File: src/rtl/i2c_pkg.sv
// Shared types and constants for the I2C byte receiver and its master.
package i2c_pkg;

  typedef enum logic [1:0] {
    IDLE,
    RECV,
    ACK
  } state_t;

  localparam int DEFAULT_MESSAGE_LENGTH = 8;

  function automatic int count_width(input int message_length);
    return $clog2(message_length + 1);
  endfunction

endpackage

File: src/rtl/i2c_line_sync.sv
// Multi-flop synchronizer for one I2C line, with a delayed copy for edge detection.
module i2c_line_sync #(
  parameter int SYNC_STAGES = 2
) (
  input  logic clk,
  input  logic reset,
  input  logic line,
  output logic level,
  output logic rise,
  output logic fall
);

  logic [SYNC_STAGES-1:0] chain_reg;
  logic                   prev_reg;

  if (SYNC_STAGES < 2 || SYNC_STAGES > 3) begin : g_bad_stages
    $error("i2c_line_sync: SYNC_STAGES must be 2 or 3");
  end

  // Reset to 1 so an idle bus is not mistaken for an edge after reset.
  always_ff @(posedge clk) begin
    if (!reset) begin
      chain_reg <= '1;
      prev_reg  <= 1'b1;
    end else begin
      chain_reg <= {chain_reg[SYNC_STAGES-2:0], line};
      prev_reg  <= chain_reg[SYNC_STAGES-1];
    end
  end

  assign level = chain_reg[SYNC_STAGES-1];
  assign rise  = level & ~prev_reg;
  assign fall  = ~level & prev_reg;

endmodule

File: src/rtl/i2c_byte_receiver.sv
// Receive-only I2C slave: START/STOP detection and MSB-first word capture.
// Optional open-drain ACK request output is enabled by I2C_RX_ACK_DRIVE_EN.
module i2c_byte_receiver
  import i2c_pkg::*;
#(
  parameter int MESSAGE_LENGTH = DEFAULT_MESSAGE_LENGTH,
  parameter int ACK_SLOT       = 1,
  parameter int SYNC_STAGES    = 2
) (
  input  logic                      clk,
  input  logic                      reset,
  input  logic                      sda,
  input  logic                      scl,
  output logic [MESSAGE_LENGTH-1:0] data_out,
  output logic                      data_valid,
  output logic                      busy,
  output logic                      frame_error
`ifdef I2C_RX_ACK_DRIVE_EN
  ,
  output logic                      sda_ack_n
`endif
);

  localparam int CW = count_width(MESSAGE_LENGTH);
  localparam logic [CW-1:0] LAST_BIT = CW'(MESSAGE_LENGTH - 1);

  if (MESSAGE_LENGTH < 2) begin : g_bad_length
    $error("i2c_byte_receiver: MESSAGE_LENGTH must be at least 2");
  end

`ifdef I2C_RX_ACK_DRIVE_EN
  if (ACK_SLOT == 0) begin : g_bad_ack_cfg
    $error("i2c_byte_receiver: ACK drive requires ACK_SLOT=1");
  end
`endif

  logic s_scl, scl_rise, scl_fall;
  logic s_sda, sda_rise, sda_fall;

  i2c_line_sync #(.SYNC_STAGES(SYNC_STAGES)) u_scl_sync (
    .clk  (clk),
    .reset(reset),
    .line (scl),
    .level(s_scl),
    .rise (scl_rise),
    .fall (scl_fall)
  );

  i2c_line_sync #(.SYNC_STAGES(SYNC_STAGES)) u_sda_sync (
    .clk  (clk),
    .reset(reset),
    .line (sda),
    .level(s_sda),
    .rise (sda_rise),
    .fall (sda_fall)
  );

  state_t                    state_reg, state_next;
  logic [CW-1:0]             count_reg;
  logic [MESSAGE_LENGTH-2:0] shift_reg;
  logic                      bit_open_reg;
  logic                      ack_rise_seen_reg;
  logic                      start_cond, stop_cond;
  logic                      bit_done;
  logic                      partial;
  logic [MESSAGE_LENGTH-1:0] word;

  assign start_cond = sda_fall & s_scl;
  assign stop_cond  = sda_rise & s_scl;
  assign word       = {shift_reg, s_sda};
  assign bit_done   = (state_reg == RECV) & scl_rise & ~start_cond & ~stop_cond
                    & (count_reg == LAST_BIT);

  // The scl pulse that carries a STOP or repeated START is sampled as a bit
  // before the sda edge reveals its purpose; that single open bit is not a
  // partial word.
  assign partial = count_reg > CW'(bit_open_reg);

  always_ff @(posedge clk) begin
    if (!reset) begin
      state_reg <= IDLE;
    end else begin
      state_reg <= state_next;
    end
  end

  always_comb begin
    state_next = state_reg;
    if (stop_cond) begin
      state_next = IDLE;
    end else if (start_cond) begin
      state_next = RECV;
    end else begin
      case (state_reg)
        RECV:    if (bit_done && ACK_SLOT != 0) state_next = ACK;
        ACK:     if (scl_fall && ack_rise_seen_reg) state_next = RECV;
        default: state_next = state_reg;
      endcase
    end
  end

  always_comb begin
    busy = (state_reg != IDLE);
  end

  always_ff @(posedge clk) begin
    if (!reset) begin
      count_reg         <= '0;
      shift_reg         <= '0;
      bit_open_reg      <= 1'b0;
      ack_rise_seen_reg <= 1'b0;
      data_out          <= '0;
      data_valid        <= 1'b0;
      frame_error       <= 1'b0;
    end else begin
      data_valid <= 1'b0;
      if (stop_cond) begin
        if (state_reg == RECV && partial) frame_error <= 1'b1;
        count_reg         <= '0;
        bit_open_reg      <= 1'b0;
        ack_rise_seen_reg <= 1'b0;
      end else if (start_cond) begin
        if (state_reg != IDLE && partial) frame_error <= 1'b1;
        count_reg         <= '0;
        bit_open_reg      <= 1'b0;
        ack_rise_seen_reg <= 1'b0;
      end else begin
        if (scl_fall) bit_open_reg <= 1'b0;
        case (state_reg)
          RECV: begin
            if (scl_rise) begin
              shift_reg    <= word[MESSAGE_LENGTH-2:0];
              bit_open_reg <= 1'b1;
              if (count_reg == LAST_BIT) begin
                data_out   <= word;
                data_valid <= 1'b1;
                count_reg  <= '0;
              end else begin
                count_reg <= count_reg + CW'(1);
              end
            end
          end
          ACK: begin
            if (scl_rise) begin
              ack_rise_seen_reg <= 1'b1;
            end else if (scl_fall && ack_rise_seen_reg) begin
              ack_rise_seen_reg <= 1'b0;
            end
          end
          default: ;
        endcase
      end
    end
  end

`ifdef I2C_RX_ACK_DRIVE_EN
  // Pull low from the fall that ends the last data bit to the fall ending the ACK pulse.
  always_ff @(posedge clk) begin
    if (!reset) begin
      sda_ack_n <= 1'b1;
    end else if (start_cond || stop_cond) begin
      sda_ack_n <= 1'b1;
    end else if (state_reg == ACK && scl_fall) begin
      sda_ack_n <= ack_rise_seen_reg;
    end
  end
`endif

endmodule

File: config.mk
export PLATFORM = asap7
export DESIGN_NAME = i2c_byte_receiver
export DESIGN_NICKNAME = d
export VERILOG_FILES = /design/src/rtl/i2c_pkg.sv /design/src/rtl/i2c_line_sync.sv /design/src/rtl/i2c_byte_receiver.sv
export SDC_FILE = /design/constraint.sdc
export NUM_CORES = 1
export LEC_CHECK = 0
export BUFFER_PORTS_ARGS = -buffer_cell BUFx3_ASAP7_75t_R
export CAP_MARGIN = 25
export CORE_UTILIZATION = 30
export CORNER = BC
export CTS_BUF_LIST = BUFx2_ASAP7_75t_R
export CTS_CLUSTER_DIAMETER = 50
export DETAILED_ROUTE_END_ITERATION = 7
export HOLD_SLACK_MARGIN = 5.0
export PLACE_DENSITY = 0.56
export SKIP_LAST_GASP = 1
export SLEW_MARGIN = 20
export SYNTH_ARGS = -nofsm -noshare
export SYNTH_HDL_FRONTEND = slang
export SYNTH_SLANG_ARGS = --single-unit
File: constraint.sdc
# times in ps, capacitances in fF
create_clock -name clk -period 240 [get_ports clk]
set_input_delay 36 -clock clk [delete_from_list [all_inputs] [get_ports clk]]
set_output_delay 36 -clock clk [all_outputs]
set_load 3 [all_outputs]
* Word-level counts from Yosys, hierarchy flattened
Index checks and enable logic that the tools add are counted.
Storage, ports and cells: bits in registers 31, input port bits 4, output and inout port bits 11, logic and storage cells 76
Cells by class: $add $sub $neg 1, magnitude comparators 1, equality and inequality tests 8, muxes and demuxes 15, bitwise gates (word level) 19, reductions and logical operators 19
Operators with widths (count):
- $mux 1 | 11
- $and 1x1->1 | 10
- $reduce_bool 2->1 | 5
- $not 1->1 | 9
- $reduce_and 3->1 | 3
- $ne 3x3->1 const B | 2
- $reduce_and 5->1 | 1
- $reduce_or 5->1 | 1
- $add 4x1->4 const B | 1
- $eq 4x3->1 const B | 1
- $gt 4x1->1 | 1
- $mux 2 | 2
- $mux 4 | 1
- $ne 2x2->1 const B | 2
- $pmux 2 s2 | 1
- $reduce_and 2->1 | 2
- $reduce_and 4->1 | 1
- $logic_and 1x1->1 | 3
- $reduce_bool 3->1 | 1
- $reduce_or 3->1 | 1
- $eq 2x1->1 const B | 1
- $eq 2x2->1 const B | 1
- $ne 2x1->1 const B | 1
- $reduce_or 2->1 | 1

* Depth between registers and ports, before layout
Gate-level depths: netlist of the first run.
word-level depth 10, gate-level depth with buffers 6, mapped depth without buffers 4

* By module
A second synthesis of the first run with hierarchy kept.
Second synthesis, totals: cells, all modules 141, area total of the unflattened synthesis 18.560 µm²
Modules (own cells, without submodules):
- i2c_byte_receiver | times used 1, cells an instance 121, area each 15.557 µm², sequential area each 7.290 µm²
- i2c_line_sync | times used 2, cells an instance 10, area each 1.502 µm², sequential area each 0.875 µm²

* Least setup slack after synthesis of the first run
Ideal clock, no wire load.
path kind flip-flop to flip-flop, start point register u_sda_sync.chain_reg[1], end point register shift_reg[6], library setup time 10.1 ps, arrival 159.0 ps, data required time 229.9 ps, setup slack 70.9 ps, stages on the path, launching flop included 7, buffers on the path 2, clock period less this slack 169.1 ps, cells stage by stage DFFHQNx1 BUFx6f XNOR2x1 AND4x2 BUFx6f NAND2x1 OA211x2
Between the ends: cells in the longest elaborated chain, start to end 5, elaborated cells between the ends (all ways) 8, classes of those cells bitwise (7); reduce/logical (1)
RTL lines:
- from (decl) | RTL line i2c_line_sync.sv:13 | logic [SYNC_STAGES-1:0] chain_reg;
- from (signal assigned) | RTL line i2c_line_sync.sv:26 | chain_reg <= {chain_reg[SYNC_STAGES-2:0], line};
- $not 1->1 | RTL line i2c_line_sync.sv:33 | assign fall = ~level & prev_reg;
- $and 1x1->1 | RTL line i2c_line_sync.sv:33
- $and 1x1->1 | RTL line i2c_byte_receiver.sv:68 | assign start_cond = sda_fall & s_scl;
- $not 1->1 (no source line)
- $reduce_and 4->1 (no source line) (*)
- to (signal assigned) | RTL line i2c_byte_receiver.sv:132 | shift_reg <= word[MESSAGE_LENGTH-2:0];
- to (decl) | RTL line i2c_byte_receiver.sv:60 | logic [MESSAGE_LENGTH-2:0] shift_reg;
Mark *: on every way between the ends. The rest lies on a longest branch, timed or not. A chain may end at the register's enable or synchronous reset.

* Worst setup path after layout of the first run
start point register u_sda_sync.chain_reg[1], end point register data_out[7]
Between the ends: cells in the longest elaborated chain, start to end 5, elaborated cells between the ends (all ways) 8, classes of those cells bitwise (7); reduce/logical (1)
RTL lines:
- $not 1->1 | RTL line i2c_line_sync.sv:33
- $and 1x1->1 | RTL line i2c_line_sync.sv:33
- $and 1x1->1 | RTL line i2c_byte_receiver.sv:68
- $not 1->1 (no source line)
- $reduce_and 5->1 (no source line) (*)
- to (signal assigned) | RTL line i2c_byte_receiver.sv:135 | data_out <= word;
- to (decl) | RTL line i2c_byte_receiver.sv:14 | output logic [MESSAGE_LENGTH-1:0] data_out,
Marked as above.

==> results of run 1 <==
[worst reg2reg max path, stage by stage (launching register included)]
cell and delay [ps]:
DFFHQNx1 57, XNOR2x1 30, OA211x2 42, NAND2x1 32, OA211x2 28
[area by class of cell]
cell class,instances,share of cell area
Multi-Input combinational cell,74,0.355
Clock buffer,5,0.0169
Inverter,28,0.0568
Timing Repair Buffer,17,0.0677
Tap cell,58,0.0785
Clock inverter,2,0.00541
Sequential cell,31,0.419
[logic make-up (layout without fill, tap and decap cells)]
kind of cell | after synthesis | in the layout
AO/OA/AOI/OAI | 39 | 39
flip-flops | 31 | 31
XOR/XNOR | 2 | 2
buffers and inverters | 37 | 52
AND/OR/NAND/NOR | 33 | 33
[stage by stage]
stage               instance area [um2]  cells  setup WS [ps]  power (mW)
floorplan                          18.8    142           70.9       0.219
global placement                   20.9    206           45.6       0.220
detailed placement                 20.9    206           42.0       0.220
CTS                                21.5    215           43.5       0.311
global route                       21.5    215           36.9       0.316
finish                             21.5    215           43.7       0.308
[placed cells by master, fill, tap and decap left out, drive strengths merged]
cell type  instances
AND3               5
XOR2               1
OA21               1
NOR2               3
OA211             18
OR4                2
AND2               1
AOI21              4
INV               30
AND4               2
OAI21              2
AO21              11
AOI22              1
AO22               1
OR5                1
AOI211             1
BUF               22
NAND2             16
DFFHQN            31
OR2                1
XNOR2              1
OR3                2
[power breakdown]
| group | internal (mW) | switching (mW) |
|---|---|---|
| sequential | 0.195 | 0.00230 |
| clock | 0.0308 | 0.0644 |
| combinational | 0.00635 | 0.00903 |
| total | 0.233 | 0.0758 |
[routing by layer]
metal	track usage	vias up
M1	-	494
M2	0.0848	606
M3	0.0740	40
M4	0.0120	17
M5	0.0263	0
M6	0	0
M7	0	-
[path summary, 6_finish.rpt]
check,startpoint,to,cells past startpoint
setup / recovery,u_sda_sync.chain_reg[1]$_SDFF_PN1_,data_out[7]$_SDFFE_PN0P_,4
hold / removal,sda,u_sda_sync.chain_reg[0]$_SDFF_PN1_,4
setup reg to reg,u_sda_sync.chain_reg[1]$_SDFF_PN1_,data_out[7]$_SDFFE_PN0P_,4
hold reg to reg,u_scl_sync.chain_reg[0]$_SDFF_PN1_,u_scl_sync.chain_reg[1]$_SDFF_PN1_,1
[timing repair]
item                                   in CTS  in global routing
endpoints found under the hold margin       2                  0
setup buffers                               0                  0
hold buffers                                2                  0
==> results.tsv, run 1 <==
stage	metric	value	unit
run_status	status	finished clean	
clock_network	CTS H-tree depth	2	
drt	DR vias	1157	
sta	final setup vio count	0	
power	PwrDens	14300	nW/um2
yosys	post-synth top area cell	DFFHQNx1	
final_layout	area of the multi-input gates	7.65	um2
drt	M2 wire length	123	um
sta	Period Utilization, post-route	0.818	
drt	WL per Instance	1.36	um
clock_network	Root Driver	BUFx2	
setup_path	CP Class	register to register	
grt	first-pass GRT wire length	493	um
drt	Residual DRC	0	
final_layout	register area	9.04	um2
power	static leakage	13.5	nW
yosys	unique cell type count in the Yosys netlist	25	
sta	Slew @ Worst Pin	74.9	ps
placed_design	RD Place Congestion	0.494	
yosys	Yosys reg bits	31	
setup_path	worst path cell trace	XNOR2x1 -> OA211x2 -> NAND2x1 -> OA211x2	
yosys	Compound-Gate Fraction of Synth Area	0.230	
die	# IOs	15	
sta	RSZ-0062 raised after global routing	false	
worst_hold_path	worst hold path type	input pin to register	
sta	final setup skew	2.56	ps
yosys	post-synthesis xor/xnor area fraction	0.0178	
setup_path	Slowest Stage Delay on Critical Path	57	ps
sta	Max Freq	5100	MHz
drt	final antenna-violating net count	0	
yosys	adder and majority cell fraction of the synthesized area	0	
yosys	Mapped Cells	142	
placed_design	I/O Buffers	14	
sta	setup TNS	0	ps
clock_network	clk buf depth	2	
drt	initial DRC count	50	
setup_path	r2r setup slk	44	ps
final_layout	synth-to-layout area growth	14.7	%
drt	DR pass1 iterations	4	
die	die height	9.91	um
yosys	Synth top area share	0.481	
drt	M3 routed WL	137	um
drt	uppermost layer routed	M5	
grt	gr ovfl total	0	
sta	Hold Slack	17.8	ps
clock_network	total CTS buffers	5	
sta	Fin. Hold Viols	0	
setup_path	crit path DAT	225	ps
grt	GR Util All Layers	0.0400	
yosys	syn avg cell area	0.132	um2
setup_path	largest fanout on the critical path	11	
drt	wirelength, routed	292	um
die	DIE AREA	98.3	um2
sta	slew margin rel.	0.766	
setup_path	CP max-delay cell	DFFHQNx1	
clock_network	CTS clock-pin slew for the worst setup and hold paths	20	ps
die	std cell rows	29	
sta	Final Slew Violations	0	
yosys	top_reg_cell synth	DFFHQNx1	
setup_path	WP data required	269	ps
yosys	Mapped Area	18.8	um2
final_layout	Fillers	296	
setup_path	Crit path max-delay family	compound AO/OA/AOI/OAI gates	
grt	vias in the first global route	1124	
placed_design	Post-DP HPWL	215	um
clock_network	number of gates resized after cts	0	
die	area of the core	61.7	um2
drt	DR WL M4	14	um
clock_network	CTS tree	built	
setup_path	CP Launch Type	register	
yosys	Yosys warning count	1	
sta	post-route minimum period	196	ps
setup_path	CP Capture Type	register	
yosys	most instantiated library cell after synthesis	DFFHQNx1	
yosys	asr flop ratio synth	0	
drt	vias per cell	5.38	
setup_path	most used cell along the critical path	OA211x2	
yosys	Simple-Gate Fraction of Synth Area	0.160	
clock_network	Skew-Pair Late Insertion Delay	36	ps
final_layout	final core occ	0.349	
grt	pin count of the biggest net entering global routing	28	
final_layout	share of cells above drive strength 1	0.306	
yosys	register area share after synthesis	0.481	
yosys	synth cell count leaders	DFFHQNx1, INVx1, OA211x2	
power	VDD IR-drop max	2340	uV
final_layout	# diodes	0	
die	Die W	9.91	um
final_layout	nets@finish	161	
yosys	largest cells by area after synthesis	DFFHQNx1, OA211x2, NAND2x1	
job	max-cap viol count	0	
setup_path	CP Buf/Inv Count	0	
clock_network	Sink Count	31	
final_layout	flip-flop count of the largest register after layout	8	
die	initial core utilization	0.304	
yosys	Synth Net Count	146	
yosys	main combinational cell family by area after synthesis	compound AO/OA/AOI/OAI gates	
No activity file was read; power rests on OpenSTA's default activity.
==> run 2, diff against run 1 <==
==> constraint.sdc (replaced) <==
# times in ps, capacitances in fF
create_clock -name clk -period 192 [get_ports clk]
set_input_delay 28.8 -clock clk [delete_from_list [all_inputs] [get_ports clk]]
set_output_delay 28.8 -clock clk [all_outputs]
set_load 3 [all_outputs]
==> run 2 against run 1 <==
  * Clock power increased by 34%
  * Combinational power up 38%
  * Setup slack lost 17 ps
  * Sequential power grew 24%
  * Clock-buffer cell count increased by 1
  * Cell count rose by 2.8%
  * Die area stayed put
  * Critical path type unchanged
  * Largest cell class unchanged
==> results.tsv, run 2 (same netlist as run 1, synthesis figures left out) <==
stage	metric	value	unit	change
run_status	status	finished clean		
clock_network	Sink Count	31		unchanged
placed_design	post-place setup slack	22.1	ps	-20.0 ps
final_layout	synth-to-layout area growth	17.4	%	
clock_network	Root Driver	BUFx2		
final_layout	share of cells above drive strength 1	0.331		+0.0256
sta	Slew @ Worst Pin	53.9	ps	-20.9 ps
job	max-cap viol count	0		unchanged
clock_network	total CTS buffers	5		unchanged
sta	Period Utilization, post-route	0.862		+0.0440
sta	slew margin rel.	0.831		+0.0654
sta	post-route minimum period	165	ps	-30.8 ps
drt	vias per cell	5.37		-0.19%
drt	initial DRC count	17		-66%
drt	DR pass1 iterations	3		-1
grt	vias in the first global route	1121		-0.27%
die	std cell rows	29		unchanged
setup_path	CP max-delay cell	DFFHQNx1		
sta	Final Slew Violations	0		unchanged
final_layout	most frequent cells in the layout	DFFHQNx1, INVx1, BUFx3, OA211x2, NAND2x1		
power	static leakage	14.1	nW	+4.2%
clock_network	CTS H-tree depth	2		unchanged
final_layout	Fillers	298		+0.68%
worst_hold_path	worst hold path type	input pin to register		
setup_path	reg2reg path depth	4		unchanged
sta	setup TNS	0	ps	unchanged
drt	Residual DRC	0		unchanged
grt	GR Util All Layers	0.0400		+0.0000815
placed_design	Post-DP HPWL	219	um	+1.8%
sta	RSZ-0062 raised after global routing	false		
power	VDD IR-drop max	2560	uV	+9.4%
power	PwrDens	17900	nW/um2	+25%
setup_path	CP Launch Type	register		
setup_path	worst path cell trace	XNOR2x1 -> OA211x2 -> NAND2x1 -> OA211x2		
sta	Hold Slack	10.5	ps	-7.26 ps
final_layout	nets@finish	166		+3.1%
placed_design	I/O Buffers	14		unchanged
die	area of the core	61.7	um2	unchanged
clock_network	CTS tree	built		
setup_path	largest fanout on the critical path	9		-2
die	die height	9.91	um	unchanged
worst_hold_path	Hold Path Cell Cnt	4		unchanged
placed_design	RD Place Congestion	0.500		+1.2%
clock_network	postcts setup bufs	0		unchanged
setup_path	CP Class	register to register		
clock_network	clk buf depth	2		unchanged
setup_path	most used cell along the critical path	OA211x2		
grt	first-pass GRT wire length	493	um	unchanged
final_layout	# diodes	0		unchanged
drt	WL per Instance	1.33	um	-2.4%
sta	Max Freq	6040	MHz	+19%
grt	gr ovfl total	0		unchanged
setup_path	r2r setup slk	27	ps	-17 ps
drt	wirelength, routed	293	um	+0.34%
final_layout	most common cell after layout, fill and taps aside	DFFHQNx1		
setup_path	WP data required	221	ps	-48 ps
sta	final setup skew	2.91	ps	+0.353 ps
clock_network	number of gates resized after cts	0		unchanged
setup_path	crit path DAT	194	ps	-31 ps
clock_network	CTS clock-pin slew for the worst setup and hold paths	20	ps	about the same
clock_network	Skew-Pair Late Insertion Delay	37	ps	about the same
final_layout	Finished Cell Area	22.1	um2	+2.4%
drt	DR vias	1187		+2.6%
placed_design	DP Area	21.4	um2	+2.1%
die	initial core utilization	0.304		unchanged
die	DIE AREA	98.3	um2	unchanged
sta	Worst Setup Slack, final	26.5	ps	-17.2 ps
final_layout	final core occ	0.357		+0.00827
die	# IOs	15		unchanged
die	Die W	9.91	um	unchanged
sta	Fin. Hold Viols	0		unchanged
sta	final setup vio count	0		unchanged
final_layout	flip-flop count of the largest register after layout	8		unchanged
drt	final antenna-violating net count	0		unchanged
grt	pin count of the biggest net entering global routing	28		unchanged
setup_path	CP Capture Type	register		
setup_path	Slowest Stage Delay on Critical Path	44	ps	-13 ps
-- run 2: final timing paths --
check / endpoint / from
worst min-delay path: u_scl_sync.chain_reg[0]$_SDFF_PN1_ / scl
worst min register to register: u_scl_sync.chain_reg[1]$_SDFF_PN1_ / u_scl_sync.chain_reg[0]$_SDFF_PN1_
worst max-delay path: data_out[1]$_SDFFE_PN0P_ / u_sda_sync.prev_reg$_SDFF_PN1_
worst max register to register: data_out[1]$_SDFFE_PN0P_ / u_sda_sync.prev_reg$_SDFF_PN1_
-- run 2: routing by layer --
metal  part of all wire  global-route usage  wire length, um
M2                 0.41              0.0841              120
M3                 0.49              0.0769              143
M4                0.055              0.0149               16
M5                0.041              0.0207               12
M6                    0                   0                0
M7                    0                   0                0
-- run 2: area by class of cell --
| cell class | count | area, um2 | area share |
|---|---|---|---|
| Inverter | 28 | 1.22 | 0.0555 |
| Multi-Input combinational cell | 74 | 7.65 | 0.347 |
| Clock inverter | 2 | 0.117 | 0.00529 |
| Timing Repair Buffer | 22 | 1.90 | 0.0859 |
| Tap cell | 58 | 1.69 | 0.0767 |
| Clock buffer | 6 | 0.437 | 0.0198 |
| Sequential cell | 31 | 9.04 | 0.410 |
-- run 2: what timing repair did --
action                                 4_1_cts  5_1_grt
hold buffers                                 2        0
setup endpoints to repair                    0        0
endpoints found under the hold margin        2        0
-- run 2: report_power, final --
part	leakage [nW]	total [mW]	switching (mW)	internal, mW
Sequential	4.92	0.246	0.00201	0.244
Clock	0.326	0.128	0.0825	0.0450
Combinational	8.84	0.0213	0.0126	0.00877
-- run 2: stage by stage --
| step | instances | power, mW |
|---|---|---|
| floorplan | 142 | 0.273 |
| global placement | 211 | 0.276 |
| detailed placement | 211 | 0.277 |
| CTS | 221 | 0.398 |
| global route | 221 | 0.405 |
| finish | 221 | 0.395 |
-- run 2: critical path, delay by kind of cell (launching register included) --
kind | cells | cell delay, ps
AOI/OAI and AO/OA | 2 | 59
DFF | 1 | 44
and+or+nand+nor | 1 | 27
xor gates and xnor gates | 1 | 26
==> run 3, diff against run 2 <==
--- a/config.mk
+++ b/config.mk
@@ -7,12 +7,14 @@
 export LEC_CHECK = 0
 export BUFFER_PORTS_ARGS = -buffer_cell BUFx3_ASAP7_75t_R
 export CAP_MARGIN = 25
+export CORE_ASPECT_RATIO = 1.75
 export CORE_UTILIZATION = 30
 export CORNER = BC
 export CTS_BUF_LIST = BUFx2_ASAP7_75t_R
 export CTS_CLUSTER_DIAMETER = 50
 export DETAILED_ROUTE_END_ITERATION = 7
 export HOLD_SLACK_MARGIN = 5.0
+export MAX_ROUTING_LAYER = M5
 export PLACE_DENSITY = 0.56
 export SKIP_LAST_GASP = 1
 export SLEW_MARGIN = 20
==> run 3 against run 2 <==
  * Wire length grew 9.9%
  * Sequential power is essentially flat
  * Cell count grew 7.2%
  * Register-to-register slack is essentially flat
  * Sequential share of layout area shrank 0.74 points
  * Utilization grew 1.1 points
  * Global-route usage grew 1.7 points
  * Power shrank 2.6%
  * Flip-flop and latch count is the same
  * Critical path depth grew 1
  * Setup slack gained 0.28 ps
  * Combinational power is essentially flat
==> results.tsv, run 3 (same netlist as run 1, synthesis figures left out) <==
stage	metric	value	unit	change
setup_path	crit path DAT	194	ps	about the same
setup_path	crit path capture	state_reg[0]$_SDFFE_PP0P_		
clock_network	total CTS buffers	5		unchanged
clock_network	number of gates resized after cts	0		unchanged
die	die height	12.5	um	+26%
sta	Worst Setup Slack, final	26.8	ps	+0.284 ps
final_layout	synth-to-layout area growth	19.5	%	
power	PwrDens	17100	nW/um2	-4.3%
sta	RSZ-0062 raised after global routing	false		
setup_path	CP Capture Type	register		
final_layout	most frequent cells in the layout	DFFHQNx1, INVx1, BUFx3, OA211x2, NAND2x1		
drt	wirelength, routed	322	um	+9.9%
setup_path	largest fanout on the critical path	8		-1
drt	Residual DRC	0		unchanged
setup_path	CP Launch Type	register		
clock_network	Skew-Pair Late Insertion Delay	36	ps	about the same
clock_network	CTS clock-pin slew for the worst setup and hold paths	19	ps	about the same
grt	vias in the first global route	1216		+8.5%
clock_network	CTS tree	built		
worst_hold_path	worst hold path type	input pin to register		
drt	final antenna-violating net count	0		unchanged
clock_network	Root Driver	BUFx2		
clock_network	postcts setup bufs	0		unchanged
drt	WL per Instance	1.36	um	+2.5%
die	Die W	7.98	um	-19%
placed_design	post-place setup slack	23.7	ps	+1.67 ps
sta	setup TNS	0	ps	unchanged
sta	Fin. Hold Viols	0		unchanged
sta	Final Slew Violations	0		unchanged
placed_design	Post-DP HPWL	236	um	+8.1%
final_layout	most common cell after layout, fill and taps aside	DFFHQNx1		
worst_hold_path	hold_sp	scl		
clock_network	CTS H-tree depth	2		unchanged
setup_path	reg2reg start	u_scl_sync.chain_reg[1]$_SDFF_PN1_		
final_layout	share of cells above drive strength 1	0.323		-0.00831
clock_network	clk buf depth	2		unchanged
sta	post-route minimum period	165	ps	-0.284 ps
power	VDD IR-drop max	3720	uV	+45%
setup_path	Critical R2R Capture	state_reg[0]$_SDFFE_PP0P_		
final_layout	# diodes	0		unchanged
sta	Slew @ Worst Pin	53.7	ps	-0.275 ps
die	# IOs	15		unchanged
final_layout	Finished Cell Area	22.5	um2	+1.9%
job	max-cap viol count	0		unchanged
power	static leakage	14.0	nW	-0.46%
placed_design	I/O Buffers	14		unchanged
sta	final setup skew	2.31	ps	-0.599 ps
drt	DR pass1 iterations	2		-1
clock_network	CTS Hold Buffers Added	2		unchanged
drt	vias per cell	4.96		-7.7%
final_layout	final core occ	0.369		+0.0113
run_status	status	finished clean		
placed_design	RD Place Congestion	0.502		+0.44%
grt	GR Util All Layers	0.0572		+0.0171
setup_path	critical path launch point	u_scl_sync.chain_reg[1]$_SDFF_PN1_		
sta	slew margin rel.	0.832		+0.000859
drt	DR vias	1175		-1.0%
grt	gr ovfl total	0		unchanged
setup_path	CP Class	register to register		
setup_path	WP data required	220	ps	about the same
grt	first-pass GRT wire length	536	um	+8.7%
die	std cell rows	38		+31%
final_layout	flip-flop count of the largest register after layout	8		unchanged
grt	pin count of the biggest net entering global routing	28		unchanged
placed_design	DP Area	21.9	um2	+2.5%
setup_path	r2r setup slk	27	ps	about the same
final_layout	nets@finish	166		unchanged
sta	final setup vio count	0		unchanged
die	area of the core	60.9	um2	-1.3%
sta	Period Utilization, post-route	0.860		-0.00148
die	initial core utilization	0.308		+0.00394
sta	Max Freq	6050	MHz	+0.17%
die	DIE AREA	99.5	um2	+1.3%
clock_network	Sink Count	31		unchanged
drt	initial DRC count	63		+46
setup_path	reg2reg path depth	5		+1
## run 3: report_power, final
part	internal (mW)	total [mW]	switching [mW]
sequential	0.244	0.247	0.00224
clock	0.0418	0.117	0.0752
combinational	0.00877	0.0212	0.0125
total	0.295	0.385	0.0899
## run 3: layer usage
metal | track usage | routed length (um) | vias up | part of all wire
M3 | 0.102 | 180 | 29 | 0.56
M7 | - | 0 | - | 0
M5 | 0.0244 | 15 | 0 | 0.047
M1 | - | - | 502 | -
M6 | - | 0 | 0 | 0
M4 | 0.0171 | 12 | 14 | 0.037
M2 | 0.0696 | 114 | 630 | 0.35
## run 3: stage by stage
stage / power [mW] / cells / hold slack (ps)
final: 0.385 / 237 / 11.5
after global routing: 0.396 / 237 / 9.37
after CTS: 0.387 / 237 / 11.1
after detailed placement: 0.277 / 229 / 30.9
after global placement: 0.277 / 229 / 30.9
after floorplan: 0.273 / 142 / 27.9
## run 3: worst max-delay path, cell delays in order, from the launching register on
cell	delay [ps]
DFFHQNx1	52
BUFx3	24
INVx1	10
OR5x1	37
AOI22x1	13
OA211x2	20
## run 3: how the worst min path moves through the flow
stage | to | slack (ps) | cells after the start
after floorplan | u_scl_sync.chain_reg[0]$_SDFF_PN1_ | 28 | 2
after global placement | u_scl_sync.chain_reg[1]$_SDFF_PN1_ | 31 | 1
after detailed placement | u_scl_sync.chain_reg[1]$_SDFF_PN1_ | 31 | 1
after CTS | u_sda_sync.chain_reg[0]$_SDFF_PN1_ | 11 | 4
after global routing | u_scl_sync.chain_reg[0]$_SDFF_PN1_ | 9 | 4
final | u_scl_sync.chain_reg[0]$_SDFF_PN1_ | 11 | 4
## run 3: layout make-up
type / count / area, um2
Clock buffer: 6 / 0.437
Fill cell: 303 / 38.5
Sequential cell: 31 / 9.04
Inverter: 28 / 1.22
Timing Repair Buffer: 22 / 1.90
Tap cell: 76 / 2.22
Multi-Input combinational cell: 74 / 7.65
